### src/rtl/prince_mlayer_serial.sv
// PRINCE M' linear layer with optional (inverse) ShiftRows, applied one 16-bit
// chunk per cycle to every Boolean share independently. Bit 0 = MSB of a share.
module prince_mlayer_share #(
  parameter int SR_EN  = 1,
  parameter int SR_INV = 0
) (
  input  logic        i_clk,
  input  logic        i_rst,
  input  logic        i_load,
  input  logic        i_proc,
  input  logic        i_last,
  input  logic        i_clr,
  input  logic [1:0]  i_cnt,
  input  logic [63:0] i_data,
  output logic [63:0] o_data
);
  // Ascending vectors so index k is the k-th bit counted from the MSB.
  logic [0:63] w_in, r_work, r_out, w_work_nxt, w_sr, w_res;
  logic [0:15] w_chunk, w_mix;
  logic        w_m1;

  function automatic logic [0:15] mix(input logic [0:15] x, input logic m1);
    logic [0:15] y;
    int          e;
    y = '0;
    for (int r = 0; r < 4; r++) begin
      for (int j = 0; j < 4; j++) begin
        e = (j - r - (m1 ? 1 : 0) + 8) % 4;
        for (int n = 0; n < 4; n++)
          if (n != e) y[4*r+j] = y[4*r+j] ^ x[4*n+j];
      end
    end
    return y;
  endfunction

  assign w_in    = i_data;
  assign o_data  = r_out;
  assign w_m1    = (i_cnt == 2'd1) || (i_cnt == 2'd2);
  assign w_chunk = r_work[16*i_cnt +: 16];
  assign w_mix   = mix(w_chunk, w_m1);

  always_comb begin
    w_work_nxt = r_work;
    w_work_nxt[16*i_cnt +: 16] = w_mix;
  end

  // Forward SR takes nibble 5i mod 16, the inverse takes 13i mod 16.
  always_comb begin
    w_sr = '0;
    for (int i = 0; i < 16; i++)
      w_sr[4*i +: 4] = w_work_nxt[4*(((SR_INV != 0) ? 13*i : 5*i) % 16) +: 4];
  end

  assign w_res = (SR_EN != 0) ? w_sr : w_work_nxt;

  always_ff @(posedge i_clk) begin
    if (i_rst) begin
      r_work <= '0;
      r_out  <= '0;
    end else begin
      if (i_load)      r_work <= w_in;
      else if (i_proc) r_work <= w_work_nxt;
      if (i_last)      r_out  <= w_res;
      else if (i_clr)  r_out  <= '0;
    end
  end
endmodule

module prince_mlayer_serial #(
  parameter int SHARES = 3,
  parameter int SR_EN  = 1,
  parameter int SR_INV = 0
) (
  input  logic                  i_clk,
  input  logic                  i_rst,
  input  logic                  i_valid,
  output logic                  o_ready,
  input  logic [64*SHARES-1:0]  i_state,
  output logic                  o_valid,
  input  logic                  i_ready,
  output logic [64*SHARES-1:0]  o_state
);
  typedef enum logic [1:0] {S_IDLE, S_PROC, S_DONE} state_t;

  state_t     r_state, w_next;
  logic [1:0] r_cnt;
  logic       w_load, w_proc, w_last, w_clr;

  assign w_load = (r_state == S_IDLE) && i_valid;
  assign w_proc = (r_state == S_PROC);
  assign w_last = w_proc && (r_cnt == 2'd3);
  assign w_clr  = (r_state == S_DONE) && i_ready;

  always_ff @(posedge i_clk) begin
    if (i_rst) begin
      r_state <= S_IDLE;
      r_cnt   <= 2'd0;
    end else begin
      r_state <= w_next;
      if (w_load)      r_cnt <= 2'd0;
      else if (w_proc) r_cnt <= r_cnt + 2'd1;
    end
  end

  always_comb begin
    w_next  = r_state;
    o_ready = 1'b0;
    o_valid = 1'b0;
    case (r_state)
      S_IDLE: begin
        o_ready = 1'b1;
        if (i_valid) w_next = S_PROC;
      end
      S_PROC: if (r_cnt == 2'd3) w_next = S_DONE;
      S_DONE: begin
        o_valid = 1'b1;
        if (i_ready) w_next = S_IDLE;
      end
      default: w_next = S_IDLE;
    endcase
  end

  for (genvar s = 0; s < SHARES; s++) begin : g_share
    prince_mlayer_share #(.SR_EN(SR_EN), .SR_INV(SR_INV)) u_share (
      .i_clk  (i_clk),
      .i_rst  (i_rst),
      .i_load (w_load),
      .i_proc (w_proc),
      .i_last (w_last),
      .i_clr  (w_clr),
      .i_cnt  (r_cnt),
      .i_data (i_state[64*s +: 64]),
      .o_data (o_state[64*s +: 64])
    );
  end
endmodule

### config.mk
export PLATFORM = ihp-sg13g2
export DESIGN_NAME = prince_mlayer_serial
export DESIGN_NICKNAME = d
export VERILOG_FILES = /design/src/rtl/prince_mlayer_serial.sv
export SDC_FILE = /design/constraint.sdc
export NUM_CORES = 1
export LEC_CHECK = 0
export BUFFER_PORTS_ARGS = -buffer_cell sg13g2_buf_2
export CELL_PAD_IN_SITES_DETAIL_PLACEMENT = 1
export CELL_PAD_IN_SITES_GLOBAL_PLACEMENT = 1
export CORE_ASPECT_RATIO = 0.8
export CORE_MARGIN = 20
export CORE_UTILIZATION = 46
export CTS_CLUSTER_SIZE = 6
export DETAILED_ROUTE_END_ITERATION = 7
export GPL_ROUTABILITY_DRIVEN = 0
export PLACE_DENSITY_LB_ADDON = 0.1
export SYNTH_ARGS = -nofsm -noshare
export SYNTH_HDL_FRONTEND = slang
export SYNTH_SLANG_ARGS = --single-unit
### constraint.sdc
create_clock -name i_clk -period 1.9 [get_ports i_clk]
set_clock_uncertainty 0.15 [all_clocks]
set_input_delay 0.095 -clock i_clk [delete_from_list [all_inputs] [get_ports i_clk]]
set_output_delay 0.095 -clock i_clk [all_outputs]
set_load 0.02 [all_outputs]
### ihp-sg13g2_excerpts/config.mk
# Some lines of ihp-sg13g2/config.mk
# The design's config.mk overrides what is set with ?=.
export DONT_USE_CELLS += \
sg13g2_lgcp_1 \
sg13g2_sighold \
sg13g2_slgcp_1 \
sg13g2_dfrbp_2
export IO_PLACER_V ?= Metal2
export IO_PLACER_H ?= Metal3
export MIN_ROUTING_LAYER    ?= Metal2
export MAX_ROUTING_LAYER    ?= Metal5
### ihp-sg13g2_excerpts/tech.lef
# Some lines of ihp-sg13g2/lef/sg13g2_tech.lef
LAYER Metal1
  TYPE ROUTING ;
  DIRECTION HORIZONTAL ;
  PITCH 0.42 ;
  WIDTH 0.16 ;
END Metal1
LAYER Metal2
  TYPE ROUTING ;
  DIRECTION VERTICAL ;
  PITCH 0.48 ;
  WIDTH 0.20 ;
END Metal2
LAYER Metal3
  TYPE ROUTING ;
  DIRECTION HORIZONTAL ;
  PITCH 0.42 ;
  WIDTH 0.20 ;
END Metal3
LAYER Metal4
  TYPE ROUTING ;
  DIRECTION VERTICAL ;
  PITCH 0.48 ;
  WIDTH 0.20 ;
END Metal4
LAYER Metal5
  TYPE ROUTING ;
  DIRECTION HORIZONTAL ;
  PITCH 0.42 ;
  WIDTH 0.20 ;
END Metal5
# Some lines of ihp-sg13g2/lef/sg13g2_stdcell.lef
SITE CoreSite
  CLASS CORE ;
  SIZE 0.48 BY 3.78 ;
END CoreSite
### ihp-sg13g2_excerpts/setRC.tcl
# Some lines of ihp-sg13g2/setRC.tcl
# Resistance in kohm and capacitance in pF, per um of wire. Final timing uses extracted values instead.
set_layer_rc -layer Metal2 -resistance 2.53519E-03 -capacitance 1.69121E-04
set_layer_rc -layer Metal3 -resistance 1.54329E-03 -capacitance 1.82832E-04
set_layer_rc -layer Metal4 -resistance 6.31424E-04 -capacitance 1.66454E-04
set_layer_rc -layer Metal5 -resistance 6.84051E-04 -capacitance 8.57431E-05
set_wire_rc -signal -resistance 2.07259E-03 -capacitance 1.73072E-04
set_wire_rc -clock -resistance 2.48603E-03 -capacitance 1.44812E-04
### ihp-sg13g2_excerpts/cells.lib
/* Excerpt of the cell library that the flow read, with its values unchanged. Cells: for some kinds
   of gate, the type with the most instances after synthesis of the first run. Some cells of the
   worst setup path after synthesis of the first run are included. Some of that path's arcs have
   their delay table, with only the index points near the path's slews and loads. Of an arc's
   conditions, only those that set its delay on the path are kept. Everything else is left out. */
/* ihp-sg13g2/lib/sg13g2_stdcell_typ_1p20V_25C.lib */
library (sg13g2_stdcell_typ_1p20V_25C) {
  delay_model : table_lookup;
  capacitive_load_unit (1,pf);
  leakage_power_unit : "1pW";
  time_unit : "1ns";
  voltage_unit : "1V";
  input_threshold_pct_fall : 50;
  input_threshold_pct_rise : 50;
  nom_temperature : 25;
  nom_voltage : 1.2;
  output_threshold_pct_fall : 50;
  output_threshold_pct_rise : 50;
  slew_lower_threshold_pct_fall : 20;
  slew_lower_threshold_pct_rise : 20;
  slew_upper_threshold_pct_fall : 80;
  slew_upper_threshold_pct_rise : 80;
  operating_conditions (sg13g2_stdcell_typ_1p20V_25C) {
    process : 1;
    temperature : 25;
    voltage : 1.2;
  }
  lu_table_template (TIMING_DELAY_7x7ds1) {
    variable_1 : input_net_transition;
    variable_2 : total_output_net_capacitance;
  }
  cell (sg13g2_a221oi_1) {
    area : 14.5152;
    pin (Y) {
      direction : "output";
      function : "!((A1*A2)+(B1*B2)+C1)";
      timing () {
        related_pin : "B1";
        timing_sense : negative_unate;
        timing_type : combinational;
        when : "(A1 * !A2 * B2 * !C1)";
        cell_rise (TIMING_DELAY_7x7ds1) {
          index_1 ("0.0186, 0.0966");
          index_2 ("0.001, 0.0234");
          values ( \
            "0.0954356, 0.296232", \
            "0.122105, 0.32595" \
          );
        }
      }
    }
    pin (A1) {
      direction : "input";
      capacitance : 0.00296655;
    }
    pin (A2) {
      direction : "input";
      capacitance : 0.00300247;
    }
    pin (B1) {
      direction : "input";
      capacitance : 0.00292453;
    }
    pin (B2) {
      direction : "input";
      capacitance : 0.00302059;
    }
    pin (C1) {
      direction : "input";
      capacitance : 0.0028559;
    }
  }
  cell (sg13g2_a22oi_1) {
    area : 10.8486;
    cell_leakage_power : 138.865;
    pin (Y) {
      direction : "output";
      function : "!((A1*A2)+(B1*B2))";
    }
    pin (A1) {
      direction : "input";
      capacitance : 0.00310361;
    }
    pin (A2) {
      direction : "input";
      capacitance : 0.00309569;
    }
    pin (B1) {
      direction : "input";
      capacitance : 0.00303787;
    }
    pin (B2) {
      direction : "input";
      capacitance : 0.00301539;
    }
  }
  cell (sg13g2_buf_1) {
    area : 7.2576;
    cell_leakage_power : 110.317;
    pin (X) {
      direction : "output";
      function : "A";
    }
    pin (A) {
      direction : "input";
      capacitance : 0.00226339;
    }
  }
  cell (sg13g2_buf_16) {
    area : 45.36;
    pin (X) {
      direction : "output";
      function : "A";
      timing () {
        related_pin : "A";
        timing_sense : positive_unate;
        timing_type : combinational;
        cell_rise (TIMING_DELAY_7x7ds1) {
          index_1 ("0.0186, 0.0966, 0.174");
          index_2 ("0.001, 0.3744");
          values ( \
            "0.0559696, 0.129942", \
            "0.09361, 0.168776", \
            "0.118026, 0.195208" \
          );
        }
      }
    }
    pin (A) {
      direction : "input";
      capacitance : 0.0170499;
    }
  }
  cell (sg13g2_buf_4) {
    area : 14.5152;
    pin (X) {
      direction : "output";
      function : "A";
      timing () {
        related_pin : "A";
        timing_sense : positive_unate;
        timing_type : combinational;
        cell_rise (TIMING_DELAY_7x7ds1) {
          index_1 ("0.0186, 0.0966, 0.174");
          index_2 ("0.001, 0.0936");
          values ( \
            "0.0708627, 0.146472", \
            "0.112562, 0.189354", \
            "0.142069, 0.221334" \
          );
        }
      }
    }
    pin (A) {
      direction : "input";
      capacitance : 0.00370215;
    }
  }
  cell (sg13g2_buf_8) {
    area : 23.5872;
    pin (X) {
      direction : "output";
      function : "A";
      timing () {
        related_pin : "A";
        timing_sense : positive_unate;
        timing_type : combinational;
        cell_rise (TIMING_DELAY_7x7ds1) {
          index_1 ("0.0186, 0.0966");
          index_2 ("0.001, 0.1872");
          values ( \
            "0.0558704, 0.128711", \
            "0.0936785, 0.167695" \
          );
        }
      }
    }
    pin (A) {
      direction : "input";
      capacitance : 0.00856578;
    }
  }
  cell (sg13g2_dfrbpq_1) {
    area : 48.9888;
    cell_leakage_power : 510.516;
    pin (Q) {
      direction : "output";
      function : "IQ";
      timing () {
        related_pin : "CLK";
        timing_sense : non_unate;
        timing_type : rising_edge;
        cell_rise (TIMING_DELAY_7x7ds1) {
          index_1 ("0.0186, 0.0966");
          index_2 ("0.001, 0.0234, 0.039");
          values ( \
            "0.156312, 0.221556, 0.264872", \
            "0.193883, 0.259702, 0.303134" \
          );
        }
      }
    }
    pin (CLK) {
      direction : "input";
      capacitance : 0.00276968;
    }
    pin (D) {
      direction : "input";
      capacitance : 0.00141962;
    }
    pin (RESET_B) {
      direction : "input";
      capacitance : 0.00508666;
    }
    ff (IQ,IQN) {
      clear : "RESET_B'";
      clocked_on : "CLK";
      next_state : "D";
    }
  }
  cell (sg13g2_mux4_1) {
    area : 38.1024;
    pin (X) {
      direction : "output";
      function : "(A0*(!S0*!S1))+(A1*(S0*!S1))+(A2*(!S0*S1))+(A3*(S0*S1))";
      timing () {
        related_pin : "S0";
        timing_sense : negative_unate;
        timing_type : combinational;
        when : "(A2 * !A3 * S1)";
        cell_fall (TIMING_DELAY_7x7ds1) {
          index_1 ("0.0186, 0.0966");
          index_2 ("0.001, 0.0234, 0.039");
          values ( \
            "0.194835, 0.275779, 0.316005", \
            "0.234428, 0.315231, 0.355565" \
          );
        }
      }
    }
    pin (A0) {
      direction : "input";
      capacitance : 0.0027824;
    }
    pin (A1) {
      direction : "input";
      capacitance : 0.00275974;
    }
    pin (A2) {
      direction : "input";
      capacitance : 0.00278105;
    }
    pin (A3) {
      direction : "input";
      capacitance : 0.00284281;
    }
    pin (S0) {
      direction : "input";
      capacitance : 0.00824878;
    }
    pin (S1) {
      direction : "input";
      capacitance : 0.00501805;
    }
  }
  cell (sg13g2_nor2_1) {
    area : 7.2576;
    cell_leakage_power : 82.9235;
    pin (Y) {
      direction : "output";
      function : "!(A+B)";
    }
    pin (A) {
      direction : "input";
      capacitance : 0.00304068;
    }
    pin (B) {
      direction : "input";
      capacitance : 0.00291906;
    }
  }
  cell (sg13g2_o21ai_1) {
    area : 9.072;
    cell_leakage_power : 126.64;
    pin (Y) {
      direction : "output";
      function : "!((A1+A2)*B1)";
    }
    pin (A1) {
      direction : "input";
      capacitance : 0.00337155;
    }
    pin (A2) {
      direction : "input";
      capacitance : 0.0033406;
    }
    pin (B1) {
      direction : "input";
      capacitance : 0.00320963;
    }
  }
  cell (sg13g2_xor2_1) {
    area : 14.5152;
    pin (X) {
      direction : "output";
      function : "(A^B)";
      timing () {
        related_pin : "A";
        timing_sense : positive_unate;
        timing_type : combinational;
        when : "!B";
        cell_fall (TIMING_DELAY_7x7ds1) {
          index_1 ("0.0186, 0.0966");
          index_2 ("0.001, 0.0234, 0.039");
          values ( \
            "0.0876569, 0.14919, 0.184604", \
            "0.116582, 0.179129, 0.214719" \
          );
        }
      }
    }
    pin (A) {
      direction : "input";
      capacitance : 0.00574527;
    }
    pin (B) {
      direction : "input";
      capacitance : 0.00513561;
    }
  }
}
# Use of the excerpt's cells after synthesis of the first run

Instances and area:

| cell             | number | area (sq um) |
|---|---|---|
| dfrbpq_1         | 388    | 19,007.7 |
| a22oi_1          | 302    | 3,276.3 |
| o21ai_1          | 248    | 2,249.9 |
| nor2_1           | 242    | 1,756.3 |
| buf_1            | 209    | 1,516.8 |
| mux4_1           | 72     | 2,743.4 |
| xor2_1           | 62     | 899.9 |
| buf_4            | 35     | 508.0 |
| buf_8            | 12     | 283.0 |
| a221oi_1         | 5      | 72.6 |
| buf_16           | 2      | 90.7 |
| other types (20) | 760    | 7,299.3 |
| total            | 2,337  | 39,704.0 |

# Worst setup path after synthesis of the first run, arc by arc

OpenSTA, ideal clock, no wires.

Kind: register to register
Launch clock arrival: 0.0000 ns

Arcs:

| cell     | arc    | edge in and out | input transition (ns) | load (pF) | cell delay (ns) | output arrival (ns) |
|---|---|---|---|---|---|---|
| dfrbpq_1 | CLK->Q | rise->rise      | 0.0000                | 0.0173    | 0.1948          | 0.1948 |
| buf_16   | A->X   | rise->rise      | 0.0798                | 0.0688    | 0.0991          | 0.2940 |
| buf_8    | A->X   | rise->rise      | 0.0335                | 0.0854    | 0.0962          | 0.3902 |
| buf_4    | A->X   | rise->rise      | 0.0557                | 0.0710    | 0.1482          | 0.5384 |
| mux4_1   | S0->X  | rise->fall      | 0.0861                | 0.0113    | 0.2661          | 0.8045 |
| xor2_1   | A->X   | fall->fall      | 0.0638                | 0.0090    | 0.1265          | 0.9310 |
| a221oi_1 | B1->Y  | fall->rise      | 0.0783                | 0.0031    | 0.1348          | 1.0658 |
| a21oi_1  | A2->Y  | rise->fall      | 0.1088                | 0.0014    | 0.0775          | 1.1434 |

Arrival: 1.1434 ns
Required time: 1.6218 ns
Path slack: 0.4785 ns

==> results of run 1 <==
[synthesized netlist by cell type (all sizes together), types with 8 or more instances]
cell type / instances / area [µm²]
a21o: 43 / 546
a21oi: 148 / 1340
a22oi: 302 / 3280
and2: 8 / 72.6
buf: 348 / 3220
dfrbpq: 388 / 19000
inv: 20 / 109
mux2: 9 / 163
mux4: 72 / 2740
nand2: 202 / 1470
nand2b: 35 / 318
nand3: 20 / 181
nand4: 9 / 98.0
nor2: 244 / 1780
o21ai: 248 / 2250
or2: 50 / 454
xnor2: 99 / 1440
xor2: 62 / 900
[metrics by stage]
stage	util, %	hold slack, ps	worst slack (ps)
6_report	63.8	58.0	20.0
5_1_grt	63.8	31.6	-19.6
4_1_cts	63.6	13.2	44.2
3_5_place_dp	54.6	130	78.5
3_3_place_gp	54.6	126	127
2_1_floorplan	-	73.4	478
[sequential cells by signal (all words and copies together) (netlist names)]
signal / count
g_share.u_share.r_work: 192
g_share.u_share.o_data: 192
r_state: 2
r_cnt: 2
[final cells by class]
type,count,area [µm²],area share [%]
clock inverter,1,7.26,0.0135
clock buffer,97,4400,8.18
tie,388,2820,5.23
timing repair buffer,961,10100,18.8
sequential,388,19000,35.3
multi-input combinational,1580,17400,32.3
inverter,20,109,0.202
[layer usage]
layer   GRT usage, %  vias up
Metal1             -    10400
Metal2          38.9    10900
Metal5             0        -
Metal3          24.7     1152
Metal4          1.68       36
[power by group]
group	internal, mW	total, mW	switching, mW
Clock	7.40	10.6	3.20
Combinational	1.40	3.13	1.74
Sequential	11.5	11.9	0.399
[timing repair]
| item | in CTS | in global routing |
|---|---|---|
| hold buffers | 194 | 0 |
| setup endpoints to repair | 0 | 46 |
| resized for setup | 0 | 11 |
| endpoints found under the hold margin | 196 | 0 |
| setup buffers | 0 | 9 |
[how the worst min path moves through the flow]
stage                                          startpoint  slack [ps]                                    endpoint
6_report                                          i_valid          60  g_share[1].u_share.r_work[62]$_SDFFE_PP0P_
5_1_grt                                           i_valid          30  g_share[0].u_share.r_work[50]$_SDFFE_PP0P_
4_1_cts                                           i_valid          10  g_share[1].u_share.r_work[62]$_SDFFE_PP0P_
3_5_place_dp   g_share[1].u_share.o_data[37]$_SDFFE_PP0P_         130  g_share[1].u_share.o_data[37]$_SDFFE_PP0P_
3_3_place_gp   g_share[2].u_share.o_data[48]$_SDFFE_PP0P_         130  g_share[2].u_share.o_data[48]$_SDFFE_PP0P_
2_1_floorplan                                  i_state[2]          70  g_share[0].u_share.r_work[61]$_SDFFE_PP0P_
[worst register-to-register path, stage by stage (launching register included)]
cell and delay [ps]:
dfrbpq_1 250, buf_8 120, buf_4 140, buf_4 140, mux4_1 260, xnor2_1 240, xnor2_1 240, nand2_1 140
o21ai_1 60
[cell families after synthesis]
logic type	after synthesis	synth area share, %
other cells	1	0.0183
flops	388	47.9
xor+xnor	161	5.89
compound gates	746	18.9
buf+inv	368	8.37
simple gates	592	11.7
mux	81	7.32
==> impl_metrics.tcl, run 1 <==
set metrics [dict create \
    status "complete, but fails checks" \
    violations "fanout limit" \
    grt_max_degree 17 \
    mostFrequentLayoutCell "buf_2" \
    dp.cells 3133 \
    io_pins 390 \
    r2r_start "r_cnt[0]$_SDFFE_PP0P_" \
    finalMaxSlewViolations 0 \
    ys_seq_area_share_pct 47.9 \
    cp_data_arrival_time_ps 1920 \
    n_antenna_cell 0 \
    antenna_left 0 \
    fin_crit_sh_pct 98.9 \
    p_leak_nw 1960 \
    fp.dieH_um 303 \
    r2r-end "g_share[1].u_share.r_work[25]$_SDFFE_PP0P_" \
    design_area_um2 53800 \
    slowest_delay_ps 260 \
    synth_ff_type "dfrbpq_1" \
    metal4_length_um 10900 \
    cts_tree "done" \
    wl_per_cell_um 41.2 \
    fillers 5348 \
    avgSynthCellArea_um2 17.0 \
    worstRegToRegCells 8 \
    worst_setup_path_start_kind "register" \
    cellPowerDensity_nw_per_um2 476 \
    dieWidth_um 369 \
    required_ps 1940 \
    grt_pass1_vias 22600 \
    syn_area_um2 39700 \
    via_count 22400 \
    maxSlewHeadroom_pct 84.0 \
    clockBufferDepth 3 \
    floorplan.initialDensity_pct 47.1 \
    htreeDepth 4 \
    setup_viol 0 \
    dp_hpwl_um 107000 \
    fin_crit_ps 1880 \
    cp_max_fo 8 \
    syn_to_final_growth_pct 35.5 \
    first_pass_iters 5 \
    cts-buffers-inserted 82 \
    insertion_delay_ps 340 \
    wl_metal2_um 70000 \
    dieArea_um2 112000 \
    nets 3617 \
    drive_above_1_share_pct 17.3 \
    port_buffers 389 \
    rows 68 \
    crit_cells 8 \
    place_area_um2 46100 \
    hold_viol 0 \
    finalPower_mw 25.6 \
    peakVddDrop_mv 7.64 \
    grt_pass1_wl_um 199000 \
    drv_cap 0 \
    antenna_found_initial 0 \
    metal3_length_um 60200 \
    crit_start "r_cnt[0]$_SDFFE_PP0P_" \
    path_buf_inv 3 \
    cts.clk_slew.worst_paths_ps 20 \
    stdcell_count 3435 \
    taps 0 \
    crit_family "XOR/XNOR gates" \
    wirelength_um 141000 \
    via_per_inst 6.53 \
    yosysWarningCount 1 \
    grt_overflow 0 \
    ff2ff_setup_slack_ps 20 \
    hold_class "input pin to register" \
    core_area_um2 84400 \
    grt_usage_pct 15.9 \
    fmax_ghz 0.532 \
    worstSetupEndpointType "register" \
    layout_common_cells "buf_2 (449), tiehi (388), dfrbpq_1 (387), a22oi_1 (302), buf_1 (275)" \
    crit_end "g_share[1].u_share.r_work[25]$_SDFFE_PP0P_" \
    top_layer "Metal5" \
    root_buffer "buf_16" \
    worst_pin_slew_ps 402 \
    drtIter0Drc 1836 \
    worstSetupPathType "register to register" \
    hold_depth 5 \
    synthCells 2337 \
    fin_setup_tns_ps 0 \
    drc 0 \
    drv_fanout 1 \
    synth_seq_cells 388 \
    cp_cell_sequence "buf_8, buf_4, buf_4, mux4_1, xnor2_1, xnor2_1, nand2_1, o21ai_1" \
    clock_sinks 388 \
    slowest_stage "mux4_1" \
    synth_cell_types 31 \
]
Note: power is estimated with default switching activity, not from simulation.
==> run 2: changes to the inputs <==
ABC_AREA = 1   (was default)
CORE_UTILIZATION = 45   (was 46)
==> impl_metrics.tcl, run 2 <==
set metrics [dict create \
    root_buffer "buf_16" \
    fmax_ghz 0.511 \
    nets 4344 \
    via_count 26700 \
    busiest_layer "Metal2" \
    core_area_um2 88700 \
    dp.cells 3759 \
    violations "fanout limit, setup timing" \
    grt_pass1_wl_um 215000 \
    wl_per_cell_um 37.4 \
    first_pass_iters 5 \
    design_area_um2 58200 \
    drive_above_1_share_pct 23.7 \
    mostFrequentLayoutCell "nand2_1" \
    yosysWarningCount 1 \
    pwr-share-comb_pct 14.4 \
    via_per_inst 6.42 \
    drtIter0Drc 2088 \
    antenna_left 0 \
    cts.clk_slew.worst_paths_ps 30 \
    cts-buffers-inserted 82 \
    floorplan.initialDensity_pct 45.6 \
    hold_depth 4 \
    pwr-share-clk_pct 40.8 \
    worst_setup_path_start_kind "register" \
    synthCells 2767 \
    synth_ff_type "dfrbpq_1" \
    p_leak_nw 1870 \
    grt_pass1_vias 26000 \
    cp_max_fo 7 \
    maxSlewHeadroom_pct 86.3 \
    layout_common_cells "nand2_1 (498), buf_2 (483), a21oi_1 (398), tiehi (388), dfrbpq_1 (386)" \
    fin_ws_ps -57.1 \
    dieArea_um2 116000 \
    fin_crit_sh_pct 103 \
    grt_overflow 0 \
    worstRegToRegCells 14 \
    setup_viol 17 \
    required_ps 1940 \
    switching_share_pct 22.0 \
    drv_cap 0 \
    synthTopCellsByArea "dfrbpq_1 (47%), nand2_1 (11%), a21oi_1 (10%)" \
    worstSetupPathType "register to register" \
    hp-start "i_state[65]" \
    clockBufferDepth 3 \
    hold_ws_ps 58.7 \
    syn_area_um2 40500 \
    finalPower_mw 26.2 \
    syn_to_final_growth_pct 43.8 \
    htreeDepth 4 \
    drv_fanout 1 \
    cp_data_arrival_time_ps 2000 \
    grt_max_degree 17 \
    fp.dieH_um 308 \
    synth_top_cell_by_area "dfrbpq_1" \
    ys_top_cells_by_count "nand2_1 (606), a21oi_1 (449), dfrbpq_1 (388)" \
    r2r-end "g_share[0].u_share.o_data[33]$_SDFFE_PP0P_" \
    cts_tree "done" \
    metal4_usage_pct 1.53 \
    dp_hpwl_um 112000 \
    hold_viol 0 \
    port_buffers 389 \
    fin_crit_ps 1960 \
    ys_seq_area_share_pct 47.0 \
    place_area_um2 48200 \
    rsz0062_at_grt "true" \
    place_ws_ps -160 \
    status "complete, but fails checks" \
    clock_sinks 388 \
    wirelength_um 155000 \
    yosysMostFrequentCell "nand2_1" \
    ff2ff_setup_slack_ps -60 \
    grt_usage_pct 16.4 \
    r2r_start "r_cnt[0]$_SDFFE_PP0P_" \
    worst_pin_slew_ps 343 \
    hold_class "input pin to register" \
    finalMaxSlewViolations 0 \
    synth_top_area_share_pct 47.0 \
    p_int_mw 20.4 \
    rows 70 \
    taps 0 \
    seqPwrFrac_pct 44.8 \
    holdPathEnd "g_share[1].u_share.r_work[62]$_SDFFE_PP0P_" \
    synth_cell_types 33 \
    synth_seq_cells 388 \
    p_sw_mw 5.77 \
    use_metal3_pct 23.4 \
    cellPowerDensity_nw_per_um2 450 \
    stdcell_count 4162 \
    drc 0 \
    antenna_found_initial 0 \
    avgSynthCellArea_um2 14.6 \
    worstSetupEndpointType "register" \
    peakVddDrop_mv 18.5 \
    dieWidth_um 375 \
    use_metal2_pct 43.2 \
    insertion_delay_ps 340 \
    n_antenna_cell 0 \
    io_pins 390 \
]
run 2: cell count changes in the layout (fill, tap and decap cells not counted), sizes merged, moves of 72 or more:
cell | previous run | this run
a21oi | 148 | 469
nand2 | 202 | 658
o21ai | 248 | 86
inv | 21 | 152
nor2 | 244 | 135
buf | 864 | 1046
a22oi | 302 | 202
nand3 | 20 | 194
mux4 | 72 | 0
run 2: how the worst max path moves through the flow:
| stage | start | to | slack, ps | cells after the start |
|---|---|---|---|---|
| 2_1_floorplan | r_cnt[1]$_SDFFE_PP0P_ | g_share[2].u_share.r_work[12]$_SDFFE_PP0P_ | 310 | 14 |
| 3_3_place_gp | r_cnt[0]$_SDFFE_PP0P_ | g_share[2].u_share.o_data[1]$_SDFFE_PP0P_ | -60 | 9 |
| 3_5_place_dp | r_cnt[0]$_SDFFE_PP0P_ | g_share[0].u_share.o_data[5]$_SDFFE_PP0P_ | -160 | 10 |
| 4_1_cts | r_state[0]$_SDFFE_PP0P_ | g_share[0].u_share.r_work[43]$_SDFFE_PP0P_ | -8 | 9 |
| 5_1_grt | r_cnt[0]$_SDFFE_PP0P_ | g_share[0].u_share.o_data[33]$_SDFFE_PP0P_ | -190 | 13 |
| 6_report | r_cnt[0]$_SDFFE_PP0P_ | g_share[0].u_share.o_data[33]$_SDFFE_PP0P_ | -60 | 14 |
run 2: power groups by stage:
stage	clock network [mW]	logic [mW]	registers, mW
after detailed placement	0	2.90	11.8
after global placement	0	2.82	11.8
after global routing	11.0	4.02	11.8
after CTS	10.5	3.23	11.7
after floorplan	0	1.85	11.7
final	10.7	3.78	11.7
run 2: kinds of logic (layout without fill, tap and decap cells):
group,Yosys count,count (layout),share of synthesized area [%]
AND/OR/NAND/NOR,1152,1152,23.3
flip-flops,388,388,47.0
buffers and inverters,384,1392,8.53
multiplexers,9,9,0.404
other,1,388,0.0179
AO/OA/AOI/OAI,769,769,18.5
XOR/XNOR,64,64,2.30
run 2: per-stage QoR:
stage                     utilization, %  TNS (ps)
after floorplan                        -         0
after global placement              54.4      -389
after detailed placement            54.4     -5730
after CTS                           63.1     -17.8
after global routing                65.6     -7720
final                               65.6      -246
run 2: timing repair:
| item | 4_1_cts | 5_1_grt |
|---|---|---|
| setup buffers | 5 | 108 |
| pin swaps | 13 | 129 |
| endpoints found under the hold margin | 196 | 0 |
| endpoints found under the setup margin | 148 | 296 |
| hold buffers | 194 | 0 |
| gates resized for setup | 25 | 302 |
run 2: worst max-delay path: stages, from the launching register on:
cell,delay [ps]
dfrbpq_2,230
buf_2,100
nand2_2,50
buf_2,90
buf_8,90
nor2b_2,30
nor2_1,90
nand2_1,100
nand2_2,60
nand2_2,60
xnor2_1,230
buf_2,160
o21ai_1,100
nand2b_2,160
a21oi_2,110
run 2: layer usage:
metal   up-vias  routed length [µm]
Metal5        -                 120
Metal4       20               13100
Metal3     1445               60900
Metal2    13100               81400
Metal1    12100                   -
run 2: cell type report:
| cell class | count | area [µm²] |
|---|---|---|
| flip-flops and latches | 388 | 19000 |
| tie cells | 388 | 2820 |
| clock inverters | 1 | 7.26 |
| repair buffers | 1143 | 12200 |
| clock buffers | 97 | 4400 |
| inverters | 151 | 920 |
| fillers | 5960 | 30500 |
| multi-input cells | 1994 | 18800 |
